[config.mk]
export PLATFORM = ihp-sg13g2
export DESIGN_NAME = ifns_tx_scheduler
export DESIGN_NICKNAME = d
export VERILOG_FILES = /design/src/rtl/ifns_pkg.sv /design/src/rtl/ifns_tx_scheduler_enc.sv /design/src/rtl/ifns_tx_scheduler.sv
export SDC_FILE = /design/constraint.sdc
export NUM_CORES = 1
export LEC_CHECK = 0
export BUFFER_PORTS_ARGS = -buffer_cell sg13g2_buf_2
export CAP_MARGIN = 20
export CELL_PAD_IN_SITES_DETAIL_PLACEMENT = 0
export CELL_PAD_IN_SITES_GLOBAL_PLACEMENT = 1
export CORE_ASPECT_RATIO = 0.9
export CORE_UTILIZATION = 53
export DETAILED_ROUTE_END_ITERATION = 16
export PLACE_DENSITY = 0.94
export REMOVE_ABC_BUFFERS = 1
export SKIP_CTS_REPAIR_TIMING = 1
export SLEW_MARGIN = 10
export SYNTH_ARGS = -nofsm -noshare
export SYNTH_HDL_FRONTEND = slang
export SYNTH_HIERARCHICAL = 1
export SYNTH_SLANG_ARGS = --single-unit
[constraint.sdc]
create_clock -name clock -period 14 [get_ports clock]
set_input_delay 1.4 -clock clock [delete_from_list [all_inputs] [get_ports clock]]
set_output_delay 1.4 -clock clock [all_outputs]
set_load 0.1 [all_outputs]
[src/rtl/ifns_pkg.sv]
// -----------------------------------------------------------------------------
// ifns_pkg
// Shared definitions for the IFNS 16-bit -> 23-bit crosstalk-avoidance coder:
//   IFNS_DATA_W / IFNS_CODE_W  raw segment and codeword widths
//   ifns_code_t                codeword type, bits [23:1] (bit i has weight F(i))
//   phase_e                    scheduler phase decoded from the remaining count
//   fib_weight()               Fibonacci weight of codeword bit i
// -----------------------------------------------------------------------------
package ifns_pkg;

  localparam int IFNS_DATA_W = 16;
  localparam int IFNS_CODE_W = 23;

  typedef logic [IFNS_CODE_W:1] ifns_code_t;

  typedef enum logic [1:0] {
    PH_IDLE = 2'd0,
    PH_BUSY = 2'd1,
    PH_LAST = 2'd2
  } phase_e;

  // Weights 1,2,3,5,8,... so 23 bits cover every 16-bit value (F(24)=75025).
  function automatic logic [15:0] fib_weight(input int unsigned i);
    case (i)
      32'd1:   fib_weight = 16'd1;
      32'd2:   fib_weight = 16'd2;
      32'd3:   fib_weight = 16'd3;
      32'd4:   fib_weight = 16'd5;
      32'd5:   fib_weight = 16'd8;
      32'd6:   fib_weight = 16'd13;
      32'd7:   fib_weight = 16'd21;
      32'd8:   fib_weight = 16'd34;
      32'd9:   fib_weight = 16'd55;
      32'd10:  fib_weight = 16'd89;
      32'd11:  fib_weight = 16'd144;
      32'd12:  fib_weight = 16'd233;
      32'd13:  fib_weight = 16'd377;
      32'd14:  fib_weight = 16'd610;
      32'd15:  fib_weight = 16'd987;
      32'd16:  fib_weight = 16'd1597;
      32'd17:  fib_weight = 16'd2584;
      32'd18:  fib_weight = 16'd4181;
      32'd19:  fib_weight = 16'd6765;
      32'd20:  fib_weight = 16'd10946;
      32'd21:  fib_weight = 16'd17711;
      32'd22:  fib_weight = 16'd28657;
      32'd23:  fib_weight = 16'd46368;
      default: fib_weight = 16'd0;
    endcase
  endfunction

endpackage

[src/rtl/ifns_tx_scheduler_enc.sv]
// -----------------------------------------------------------------------------
// encoderIFNS_16di_core
// Combinational IFNS encoder: writes a 16-bit value in the Fibonacci numeral
// system (greedy, largest weight first). The greedy form never sets two
// adjacent bits, which is what bounds the crosstalk class on the coded bus.
//   din   in   16   raw data segment
//   dout  out  23   codeword d23..d1 (dout[i] = d_i)
// -----------------------------------------------------------------------------
module encoderIFNS_16di_core
  import ifns_pkg::*;
(
  input  logic [IFNS_DATA_W-1:0] din,
  output ifns_code_t             dout
);

  // Greedy Fibonacci decomposition from d23 down to d1.
  always_comb begin
    logic [IFNS_DATA_W-1:0] res_v;
    res_v = din;
    dout  = '0;
    for (int i = IFNS_CODE_W; i >= 1; i--) begin
      if (res_v >= fib_weight(i)) begin
        dout[i] = 1'b1;
        res_v   = res_v - fib_weight(i);
      end else begin
        dout[i] = 1'b0;
      end
    end
  end

endmodule

[src/rtl/ifns_tx_scheduler.sv]
// -----------------------------------------------------------------------------
// ifns_tx_scheduler
// Takes NUM_SEG x 16-bit frames over valid/ready and emits one registered
// IFNS codeword per segment over valid/ready. The last codeword stays on the
// bus while idle so idle cycles add no coupling transitions.
//   clock, rst_n        clock, asynchronous active-low reset
//   in_valid/in_ready   frame handshake (in_ready is combinational)
//   in_data             frame payload, 16*NUM_SEG bits
//   flush               synchronous abort of pending frame and output word
//   code_valid/ready    codeword handshake
//   codeout             codeword bits [23:1]
//   code_last           codeword is the final segment of its frame
//   seg_idx             send-order index of the segment in codeout
// -----------------------------------------------------------------------------
module ifns_tx_scheduler
  import ifns_pkg::*;
#(
  parameter int NUM_SEG   = 4,
  parameter bit LSB_FIRST = 1'b1
) (
  input  logic                           clock,
  input  logic                           rst_n,
  input  logic                           in_valid,
  output logic                           in_ready,
  input  logic [IFNS_DATA_W*NUM_SEG-1:0] in_data,
  input  logic                           flush,
  output logic                           code_valid,
  input  logic                           code_ready,
  output ifns_code_t                     codeout,
  output logic                           code_last,
  output logic [$clog2(NUM_SEG):0]       seg_idx
);

  localparam int DATA_W = IFNS_DATA_W * NUM_SEG;
  localparam int IDX_W  = $clog2(NUM_SEG) + 1;
  localparam logic [IDX_W-1:0] SEG_CNT  = IDX_W'(NUM_SEG);
  localparam logic [IDX_W-1:0] SEG_LAST = IDX_W'(NUM_SEG - 1);
  localparam logic [IDX_W-1:0] ONE      = IDX_W'(1);

  logic [DATA_W-1:0]      buf_q, buf_d;
  logic [IDX_W-1:0]       rem_q, rem_d;
  logic [IDX_W-1:0]       nxt_q, nxt_d;
  ifns_code_t             code_q, code_d;
  logic                   code_valid_q, code_valid_d;
  logic                   code_last_q, code_last_d;
  logic [IDX_W-1:0]       seg_idx_q, seg_idx_d;

  phase_e                 phase_s;
  logic                   ld_s;
  logic                   in_ready_s;
  logic                   accept_s;
  logic [IDX_W-1:0]       sel_s;
  logic [IFNS_DATA_W-1:0] seg_s;
  ifns_code_t             enc_s;

  // Pick the buffered segment that goes out next, honouring the send order.
  always_comb begin
    sel_s = LSB_FIRST ? nxt_q : (SEG_LAST - nxt_q);
    seg_s = '0;
    for (int k = 0; k < NUM_SEG; k++) begin
      seg_s = (sel_s == IDX_W'(k)) ? buf_q[IFNS_DATA_W*k +: IFNS_DATA_W] : seg_s;
    end
  end

  encoderIFNS_16di_core u_enc (
    .din  (seg_s),
    .dout (enc_s)
  );

  // Phase decode and handshake qualifiers.
  always_comb begin
    if (rem_q == '0) begin
      phase_s = PH_IDLE;
    end else if (rem_q == ONE) begin
      phase_s = PH_LAST;
    end else begin
      phase_s = PH_BUSY;
    end
    ld_s = (phase_s != PH_IDLE) && (!code_valid_q || code_ready);
    // In LAST, a frame may land in the same cycle as the final load.
    case (phase_s)
      PH_IDLE: in_ready_s = !flush;
      PH_LAST: in_ready_s = !flush && ld_s;
      default: in_ready_s = 1'b0;
    endcase
    accept_s = in_valid && in_ready_s;
  end

  // Next-state computation for counters, frame buffer and output register.
  always_comb begin
    buf_d        = buf_q;
    rem_d        = rem_q;
    nxt_d        = nxt_q;
    code_d       = code_q;
    code_valid_d = code_valid_q;
    code_last_d  = code_last_q;
    seg_idx_d    = seg_idx_q;
    if (flush) begin
      // codeout and seg_idx keep their value so the bus does not toggle.
      rem_d        = '0;
      code_valid_d = 1'b0;
      code_last_d  = 1'b0;
    end else begin
      if (ld_s) begin
        code_d       = enc_s;
        code_valid_d = 1'b1;
        seg_idx_d    = nxt_q;
        code_last_d  = (phase_s == PH_LAST);
        rem_d        = rem_q - ONE;
        nxt_d        = nxt_q + ONE;
      end else if (code_valid_q && code_ready) begin
        code_valid_d = 1'b0;
        code_last_d  = 1'b0;
      end else begin
        code_valid_d = code_valid_q;
      end
      // A new frame overrides the decrement of a same-cycle final load.
      if (accept_s) begin
        buf_d = in_data;
        rem_d = SEG_CNT;
        nxt_d = '0;
      end else begin
        buf_d = buf_q;
      end
    end
  end

  // State registers with asynchronous clear.
  always_ff @(posedge clock or negedge rst_n) begin
    if (!rst_n) begin
      buf_q        <= '0;
      rem_q        <= '0;
      nxt_q        <= '0;
      code_q       <= '0;
      code_valid_q <= 1'b0;
      code_last_q  <= 1'b0;
      seg_idx_q    <= '0;
    end else begin
      buf_q        <= buf_d;
      rem_q        <= rem_d;
      nxt_q        <= nxt_d;
      code_q       <= code_d;
      code_valid_q <= code_valid_d;
      code_last_q  <= code_last_d;
      seg_idx_q    <= seg_idx_d;
    end
  end

  assign in_ready   = in_ready_s;
  assign code_valid = code_valid_q;
  assign codeout    = code_q;
  assign code_last  = code_last_q;
  assign seg_idx    = seg_idx_q;

endmodule

==> summary.txt, run 1 <==
Outcome
  • Status: complete, but fails checks
  • Failing checks: max-fanout violations

Place
  • Port bufs: between 90 and 100
  • Post-placement cell count: 1,631
  • HPWL Detailed: 37,500 um
  • GP Congestion: 0.565
  • Worst slack at placement: 1.44 ns

Floorplanning
  • Initial Utilization: 54.6%
  • DIE AREA: 55,500 um2
  • Tap Count: 0
  • Core area: roughly 39,000 um2
  • I/O Pins: 98
  • Die X: 246 um
  • Row cnt: 49
  • Die height: 225 um

Route
  • DRC: 0
  • Router iterations before antenna repair: 5
  • Vias: 12.3k
  • Drt total wl: 48,400 um
  • DR iter-0 viols: 802
  • Routed len/inst: 29.1 um
  • Final ANT Viol Nets: 0
  • DR vias/cell: 7.40

Setup path
  • Startpoint Class: flop
  • CP most frequent cell: a221oi_1
  • CP max stage cell: a221oi_1
  • CP arrival: 13.25 ns
  • CP peak stage delay: 0.54 ns
  • WP data required: 14.18 ns
  • CP endpoint kind: flop
  • Crit path kind: reg2reg
  • CP max FO: 8

Synth
  • Syn. warnings: 4
  • Mux cell area share after synthesis: around an eighth
  • Sequential fraction of the synthesis area: 22.5%
  • Simple-gate share of the synthesized area: 31.7%
  • Top FF cell, synth: dfrbpq_1
  • Netlist cell types: 40
  • Syn Area/Cell: ~13 um2
  • Post-synthesis xor/xnor area fraction: about 3.5%
  • Post-synthesis compound-gate area fraction: 19.7%
  • Synth Instances: 1,602
  • Post-Syn Area: around 21,000 um2
  • Largest family of logic cells by synthesized area: simple AND/OR/NAND/NOR gates
  • Synth Register Bits: 98

Finish
  • Share of cells above drive strength 1: 8.54%
  • Synth-to-Final Area Change: 3.22%
  • Fillers: 2,138
  • ANT cells: 0
  • Fin nets: 1,719
  • Cell Count, Final, Fillers Out: 1,662
  • Final Util: 56.3%

STA
  • Setup TNS: 0 ns
  • Fmax: 76.5 MHz
  • Final setup viols: 0
  • Clock Skews: around 0.0066 ns
  • Fin crit period: 13.07 ns
  • Max_slew headroom: 70.7%
  • Max-fanout violation count: 1
  • Final worst path period share: 93.4%
  • Final hold viol count: 0
  • Least-Margin Pin Slew: 0.735 ns
  • RSZ-0062 raised after global routing: false
  • Fin worst setup slack: 0.930 ns
  • Slew Viols, Final: 0

Clocking
  • Root buf cell: buf_8
  • CTS tree: done
  • CTS sink cnt: 98
  • CTS max path bufs: 2
  • H-tree depth: 4
  • Clock latency on the worst-skew pair: 0.30 ns
  • Num CTS Buffers: 17
  • Clk slew on worst S/H paths: approximately 0.030 ns

Global routing
  • Vias in the first global route: 12.2k
  • Grt total ovfl: 0
  • GRT Util Overall: 11.3%
  • Pin count of the biggest net entering global routing: 17
  • Initial antenna violation count: 0
  • First-pass GRT wire length: ~77,000 um

Min path
  • Hold WC Path Type: reg2reg

Flow run
  • # Max-Cap Violations: 0
-- synth_stat cells (all sizes together), types with 45 or more instances --
master | n | area [um2]
a21o | 64 | 813
a21oi | 109 | 1030
a221oi | 69 | 1000
and2 | 55 | 499
buf | 173 | 1780
dfrbpq | 98 | 4800
inv | 45 | 252
mux2 | 120 | 2180
nand2 | 118 | 867
nand3 | 69 | 626
nor2 | 133 | 969
nor3 | 63 | 601
nor4 | 48 | 599
o21ai | 101 | 916
-- worst max-delay path: cells and delay by family (launching register included) --
kind                   cells  cell delay, ns
multiplexers               3            0.68
AO/OA/AOI/OAI             22            6.55
flip-flops                 1            0.33
AND/OR/NAND/NOR           16            3.43
buffers and inverters      9            1.94
-- metrics by stage --
step / hold slack, ns / cell area (um2)
after global placement: 0.304 / 21200
after detailed placement: 0.303 / 21200
final: 0.315 / 22000
after global routing: 0.327 / 22000
after CTS: 0.315 / 22000
after floorplan: 0.299 / 19500
-- flip-flops by register name, summed over array words and instances (netlist names) --
| register | cells |
|---|---|
| seg_idx | 3 |
| nxt_q | 3 |
| code_last | 1 |
| codeout | 23 |
| buf_q | 64 |
| code_valid | 1 |
| rem_q | 3 |
-- placed cells by master, fill, tap and decap left out, drive strengths merged, types with 55 or more instances in the layout --
master	netlist	routed
buf	173	219
nor3	63	63
nand2	118	118
dfrbpq	98	98
nand3	69	69
o21ai	101	101
a21o	64	64
nor2	133	133
a221oi	69	69
inv	45	59
mux2	120	120
and2	55	55
a21oi	109	109
-- cell type report --
type	instances	area (um2)	share of cell area, %
inverter	45	252	1.15
clock inverter	14	76.2	0.347
multi-input combinational	1286	14500	65.8
clock buffer	17	749	3.41
timing repair buffer	202	1640	7.47
sequential	98	4800	21.8
-- logic make-up after synthesis --
logic type | after synthesis
DFF | 98
buffers and inverters | 218
xor gates and xnor gates | 51
AOI/OAI and AO/OA | 383
and+or+nand+nor | 716
muxes | 136
-- path summary, 6_finish.rpt --
check,start,end,slack (ns),cells past startpoint
worst max-delay path,nxt_q[1]$_DFFE_PN0P_,codeout[1]$_DFFE_PN0P_,0.93,50
worst max register to register,nxt_q[1]$_DFFE_PN0P_,codeout[1]$_DFFE_PN0P_,0.93,50
worst min-delay path,buf_q[20]$_DFFE_PN0P_,buf_q[20]$_DFFE_PN0P_,0.32,1
min in group asynchronous,rst_n,buf_q[30]$_DFFE_PN0P_,1.29,1
worst min register to register,buf_q[20]$_DFFE_PN0P_,buf_q[20]$_DFFE_PN0P_,0.32,1
max in group asynchronous,rst_n,buf_q[35]$_DFFE_PN0P_,11.70,5
-- metal layers --
layer,vias to the layer above,track usage (%),wire [um]
Metal1,6016,-,-
Metal2,5736,27.0,22900
Metal3,535,18.7,22600
Metal4,8,0.362,2840
Metal5,-,0,66
Power of run 1 is not shown: default switching activity piles up to over one toggle a cycle in this logic, so the estimate is an artifact.
==> run 2, diff against run 1 <==
Settings changed: CORE_MARGIN set to 20, CORE_UTILIZATION 53 to 54, CTS_BUF_LIST set to sg13g2_buf_8, PLACE_DENSITY 0.94 to 0.95, SKIP_LAST_GASP set to 1.
==> run 2 against run 1 <==
Compared with the run above: fmax grew 1.8%; global-route usage fell by 0.52 points; die area is 2.7% higher; sequential share of layout area increased by 0.37 points; first-iteration DRC count up 14%; routed wire length is 2.5% lower; the flow still finishes with violations (max-fanout violations); highest routed layer unchanged; utilization is 0.42 points lower; register-to-register slack better by 0.23 ns; count of clock-buffer cells in the layout stayed put.
==> summary.txt, run 2 (synthesis results as in run 1) <==
Outcome
  • Status: complete, but fails checks
  • Failing checks: max-fanout violations

Floorplanning
  • Initial Utilization: 55.1%
  • Row cnt: 49
  • Die height: around 230 um
  • Core area: 38,700 um2
  • I/O Pins: 98
  • DIE AREA: 57,000 um2
  • Tap Count: 0
  • Die X: 249 um

Global routing
  • Grt total ovfl: 0
  • First-pass GRT wire length: approximately 75,000 um
  • GRT Util Overall: 10.8%
  • Vias in the first global route: roughly 12k
  • Pin count of the biggest net entering global routing: 17
  • Initial antenna violation count: 0

Finish
  • Fillers: 2,177
  • Most common cell after layout, fill and taps aside: nor2_1
  • Synth-to-Final Area Change: 1.52%
  • Share of cells above drive strength 1: 8.55%
  • ANT cells: 0
  • Largest Register: buf_q
  • Most frequent cells in the layout: 132 x nor2_1, 119 x mux2_1, 115 x nand2_1
  • Fin nets: 1,717
  • Design area: roughly 22,000 um2
  • Number of flip-flops in the largest register: 64

Place
  • Port bufs: 97
  • GP Congestion: around 0.58
  • HPWL Detailed: 38,200 um
  • Area after DPL: 21,100 um2

Setup path
  • CP arrival: 12.95 ns
  • Critical R2R Launch: nxt_q[0]$_DFFE_PN0P_
  • CP peak stage delay: 0.52 ns
  • Startpoint Class: flop
  • FF-to-FF End: codeout[5]$_DFFE_PN0P_
  • Reg2reg setup slack: 1.17 ns
  • Crit path kind: reg2reg
  • CP max FO: 8
  • CP endpoint kind: flop
  • CP max stage cell: a221oi_1
  • R2r worst-path depth: 49
  • CP most frequent cell: a221oi_1
  • WP data required: 14.11 ns

STA
  • RSZ-0062 raised after global routing: false
  • Clock Skews: 0.00685 ns
  • Final setup viols: 0
  • Fin crit period: 12.83 ns
  • Max-fanout violation count: 1
  • Final worst path period share: 91.7%
  • Setup TNS: 0 ns
  • Slew Viols, Final: 0
  • Hold slack: 0.317 ns
  • Least-Margin Pin Slew: 0.611 ns
  • Final hold viol count: 0
  • Max_slew headroom: approximately 76%
  • Fmax: roughly 80 MHz

Route
  • DR vias/cell: 7.39
  • Vias: 12.3k
  • Drt total wl: 47,200 um
  • Router iterations before antenna repair: 5
  • Final ANT Viol Nets: 0
  • DRC: 0
  • DR iter-0 viols: 914
  • Routed len/inst: 28.4 um

Clocking
  • CTS max path bufs: 2
  • Clock latency on the worst-skew pair: 0.23 ns
  • CTS sink cnt: 98
  • H-tree depth: 4
  • Num CTS Buffers: 17
  • Clk slew on worst S/H paths: 0.03 ns
  • Root buf cell: buf_8
  • CTS tree: done

Flow run
  • # Max-Cap Violations: 0

Min path
  • Hold WC Path Type: reg2reg
  • Min-delay src: codeout[21]$_DFFE_PN0P_
  • Hold path cells: 1
  • Hold worst-path end: codeout[21]$_DFFE_PN0P_
## run 2: layer usage
metal / vias to the layer above / share of wire [%] / global-route usage [%] / routed length, um
Metal1: 6005 / - / - / -
Metal2: 5783 / 47 / 25.7 / 22100
Metal3: 473 / 48 / 18.2 / 22500
Metal4: 8 / 5.1 / 0.0853 / 2420
Metal5: - / 0.10 / 0 / 47
## run 2: critical path, delay by kind of cell, from the launching register on
family / cells / cell delay, ns
AO/OA/AOI/OAI: 22 / 6.32
AND/OR/NAND/NOR: 15 / 3.47
buffers and inverters: 8 / 1.89
multiplexers: 4 / 0.76
flip-flops: 1 / 0.26
## run 2: stage by stage
step / util [%] / instances / setup slack, ns
6_report: 55.9 / 1660 / 1.17
2_1_floorplan: - / 1429 / 2.99
3_3_place_gp: 54.7 / 1629 / 2.24
3_5_place_dp: 54.7 / 1629 / 1.61
4_1_cts: 55.9 / 1660 / 1.55
5_1_grt: 55.9 / 1660 / 0.101
## run 2: how the worst max path moves through the flow
stage | from | endpoint | slack [ns] | cells past startpoint
after floorplan | nxt_q[0]$_DFFE_PN0P_ | codeout[2]$_DFFE_PN0P_ | 2.99 | 41
after global placement | nxt_q[0]$_DFFE_PN0P_ | codeout[5]$_DFFE_PN0P_ | 2.24 | 49
after detailed placement | nxt_q[0]$_DFFE_PN0P_ | codeout[5]$_DFFE_PN0P_ | 1.61 | 49
after CTS | nxt_q[0]$_DFFE_PN0P_ | codeout[5]$_DFFE_PN0P_ | 1.55 | 49
after global routing | nxt_q[0]$_DFFE_PN0P_ | codeout[5]$_DFFE_PN0P_ | 0.10 | 49
final | nxt_q[0]$_DFFE_PN0P_ | codeout[5]$_DFFE_PN0P_ | 1.17 | 49
## run 2: layout make-up
| cell class | instances | area [um2] | area share, % |
|---|---|---|---|
| Clock buffer | 17 | 401 | 1.85 |
| Multi-Input combinational cell | 1286 | 14500 | 66.9 |
| Timing Repair Buffer | 200 | 1630 | 7.53 |
| Clock inverter | 14 | 76.2 | 0.352 |
| Sequential cell | 98 | 4800 | 22.2 |
| Inverter | 45 | 252 | 1.17 |
Power of run 2 is left out for the same reason.
==> run 3, diff against run 2 <==
Settings changed: CELL_PAD_IN_SITES_DETAIL_PLACEMENT 0 to unset, CELL_PAD_IN_SITES_GLOBAL_PLACEMENT 1 to unset, CORE_UTILIZATION 54 to 67, PLACE_DENSITY 0.95 to 0.93.
==> run 3 against run 2 <==
Compared with the run above: the flow still finishes with violations (max-fanout violations); critical path type unchanged; sequential share of layout area hardly changed; largest cell class unchanged; die area is 16% lower; cell count barely moved.
==> summary.txt, run 3 (synthesis results as in run 1) <==
Clocking
  • H-tree depth: 4
  • Clk slew on worst S/H paths: about 0.04 ns
  • CTS tree: done
  • Num CTS Buffers: 17
  • Clock latency on the worst-skew pair: 0.24 ns
  • CTS max path bufs: 2
  • CTS sink cnt: 98
  • Root buf cell: buf_8

Floorplanning
  • DIE AREA: between 40,000 and 50,000 um2
  • Die X: ~230 um
  • Die height: 209 um
  • Tap Count: 0
  • Row cnt: 44
  • Initial Utilization: 68.2%
  • I/O Pins: 98
  • Core area: 31,200 um2

Finish
  • Largest Register: buf_q
  • Synth-to-Final Area Change: 1.48%
  • Most frequent cells in the layout: 132 x nor2_1, 119 x mux2_1, 115 x nand2_1
  • Fin nets: 1,716
  • Most common cell after layout, fill and taps aside: nor2_1
  • ANT cells: 0
  • Share of cells above drive strength 1: 8.56%
  • Number of flip-flops in the largest register: 64

STA
  • Fmax: 76.6 MHz
  • Setup TNS: 0 ns
  • Final hold viol count: 0
  • RSZ-0062 raised after global routing: false
  • Clock Skews: 0.0112 ns
  • Final setup viols: 0
  • Final worst path period share: slightly above 90%
  • Max_slew headroom: between 60 and 70%
  • Least-Margin Pin Slew: between 0.7 and 0.8 ns
  • Slew Viols, Final: 0
  • Max-fanout violation count: 1
  • Fin crit period: between 10 and 15 ns

Setup path
  • CP peak stage delay: 0.55 ns
  • CP max FO: 8
  • WP data required: roughly 14 ns
  • CP most frequent cell: a221oi_1
  • R2r worst-path depth: 49
  • Critical R2R Launch: nxt_q[1]$_DFFE_PN0P_
  • CP endpoint kind: flop
  • CP max stage cell: a221oi_1
  • Crit path kind: reg2reg
  • CP arrival: roughly 13 ns
  • Startpoint Class: flop
  • FF-to-FF End: codeout[5]$_DFFE_PN0P_
  • Reg2reg setup slack: ~0.95 ns

Min path
  • Hold worst-path end: codeout[19]$_DFFE_PN0P_
  • Min-delay src: codeout[19]$_DFFE_PN0P_
  • Hold path cells: 1
  • Hold WC Path Type: reg2reg

Route
  • Metal4 wire len: 7060 um
  • Vias: 13.5k
  • Metal3 wire length: 23,200 um
  • Final ANT Viol Nets: 0
  • Max Used Layer: Metal5
  • WL Metal2: 23,200 um
  • DRC: 0
  • DR vias/cell: 8.15
  • Router iterations before antenna repair: 5
  • Routed len/inst: 32.3 um
  • Drt total wl: 53,700 um
  • DR iter-0 viols: 1,553

Place
  • GP Congestion: 0.597
  • Port bufs: 97
  • HPWL Detailed: ~40,000 um

Global routing
  • First-pass GRT wire length: between 80,000 and 90,000 um
  • Vias in the first global route: 12.5k
  • GRT Util Overall: 14.4%
  • Grt total ovfl: 0
  • Pin count of the biggest net entering global routing: 17
  • Initial antenna violation count: 0

Outcome
  • Status: complete, but fails checks
  • Failing checks: max-fanout violations

Flow run
  • # Max-Cap Violations: 0
[run 3: cell types whose count changed in the layout (fill, tap and decap cells not counted)]
cell,previous run,this run
buf_1,103,102
[run 3: layout make-up]
cell class              count  area (um2)
multi-input cells        1286       14500
fillers                  1399        9600
flip-flops and latches     98        4800
repair buffers            199        1620
clock buffers              17         401
inverters                  45         252
clock inverters            14        76.2
[run 3: worst max-delay path, delay by kind of cell, from the launching register on]
| kind | cells | cell delay, ns |
|---|---|---|
| AOI/OAI and AO/OA | 22 | 6.39 |
| muxes | 4 | 0.86 |
| DFF | 1 | 0.30 |
| and+or+nand+nor | 14 | 3.18 |
| xor gates and xnor gates | 2 | 0.51 |
| buffers and inverters | 7 | 1.67 |
[run 3: metal layers]
layer   vias to the layer above  GRT usage, %
Metal4                       34          2.28
Metal3                     1193          21.9
Metal5                        -             0
Metal2                     6294          34.9
Metal1                     6005             -
[run 3: per-stage QoR]
stage               cell area (um2)  utilization (%)  hold WS, ns  setup slack (ns)  instances
finish                        21600             69.3        0.316             0.945       1659
global placement              21100             67.7        0.303              2.47       1628
CTS                           21600             69.3        0.320              1.45       1659
floorplan                     19500                -        0.299              2.99       1429
global route                  21600             69.3        0.332            0.0995       1659
detailed placement            21100             67.7        0.311              1.71       1628
[run 3: worst max path at each step]
stage / endpoint / startpoint / slack, ns
4_1_cts: codeout[5]$_DFFE_PN0P_ / nxt_q[1]$_DFFE_PN0P_ / 1.45
2_1_floorplan: codeout[2]$_DFFE_PN0P_ / nxt_q[0]$_DFFE_PN0P_ / 2.99
5_1_grt: codeout[5]$_DFFE_PN0P_ / nxt_q[1]$_DFFE_PN0P_ / 0.1
6_report: codeout[5]$_DFFE_PN0P_ / nxt_q[1]$_DFFE_PN0P_ / 0.95
3_3_place_gp: codeout[0]$_DFFE_PN0P_ / nxt_q[1]$_DFFE_PN0P_ / 2.47
3_5_place_dp: codeout[0]$_DFFE_PN0P_ / nxt_q[1]$_DFFE_PN0P_ / 1.71
Power of run 3 is left out for the same reason.
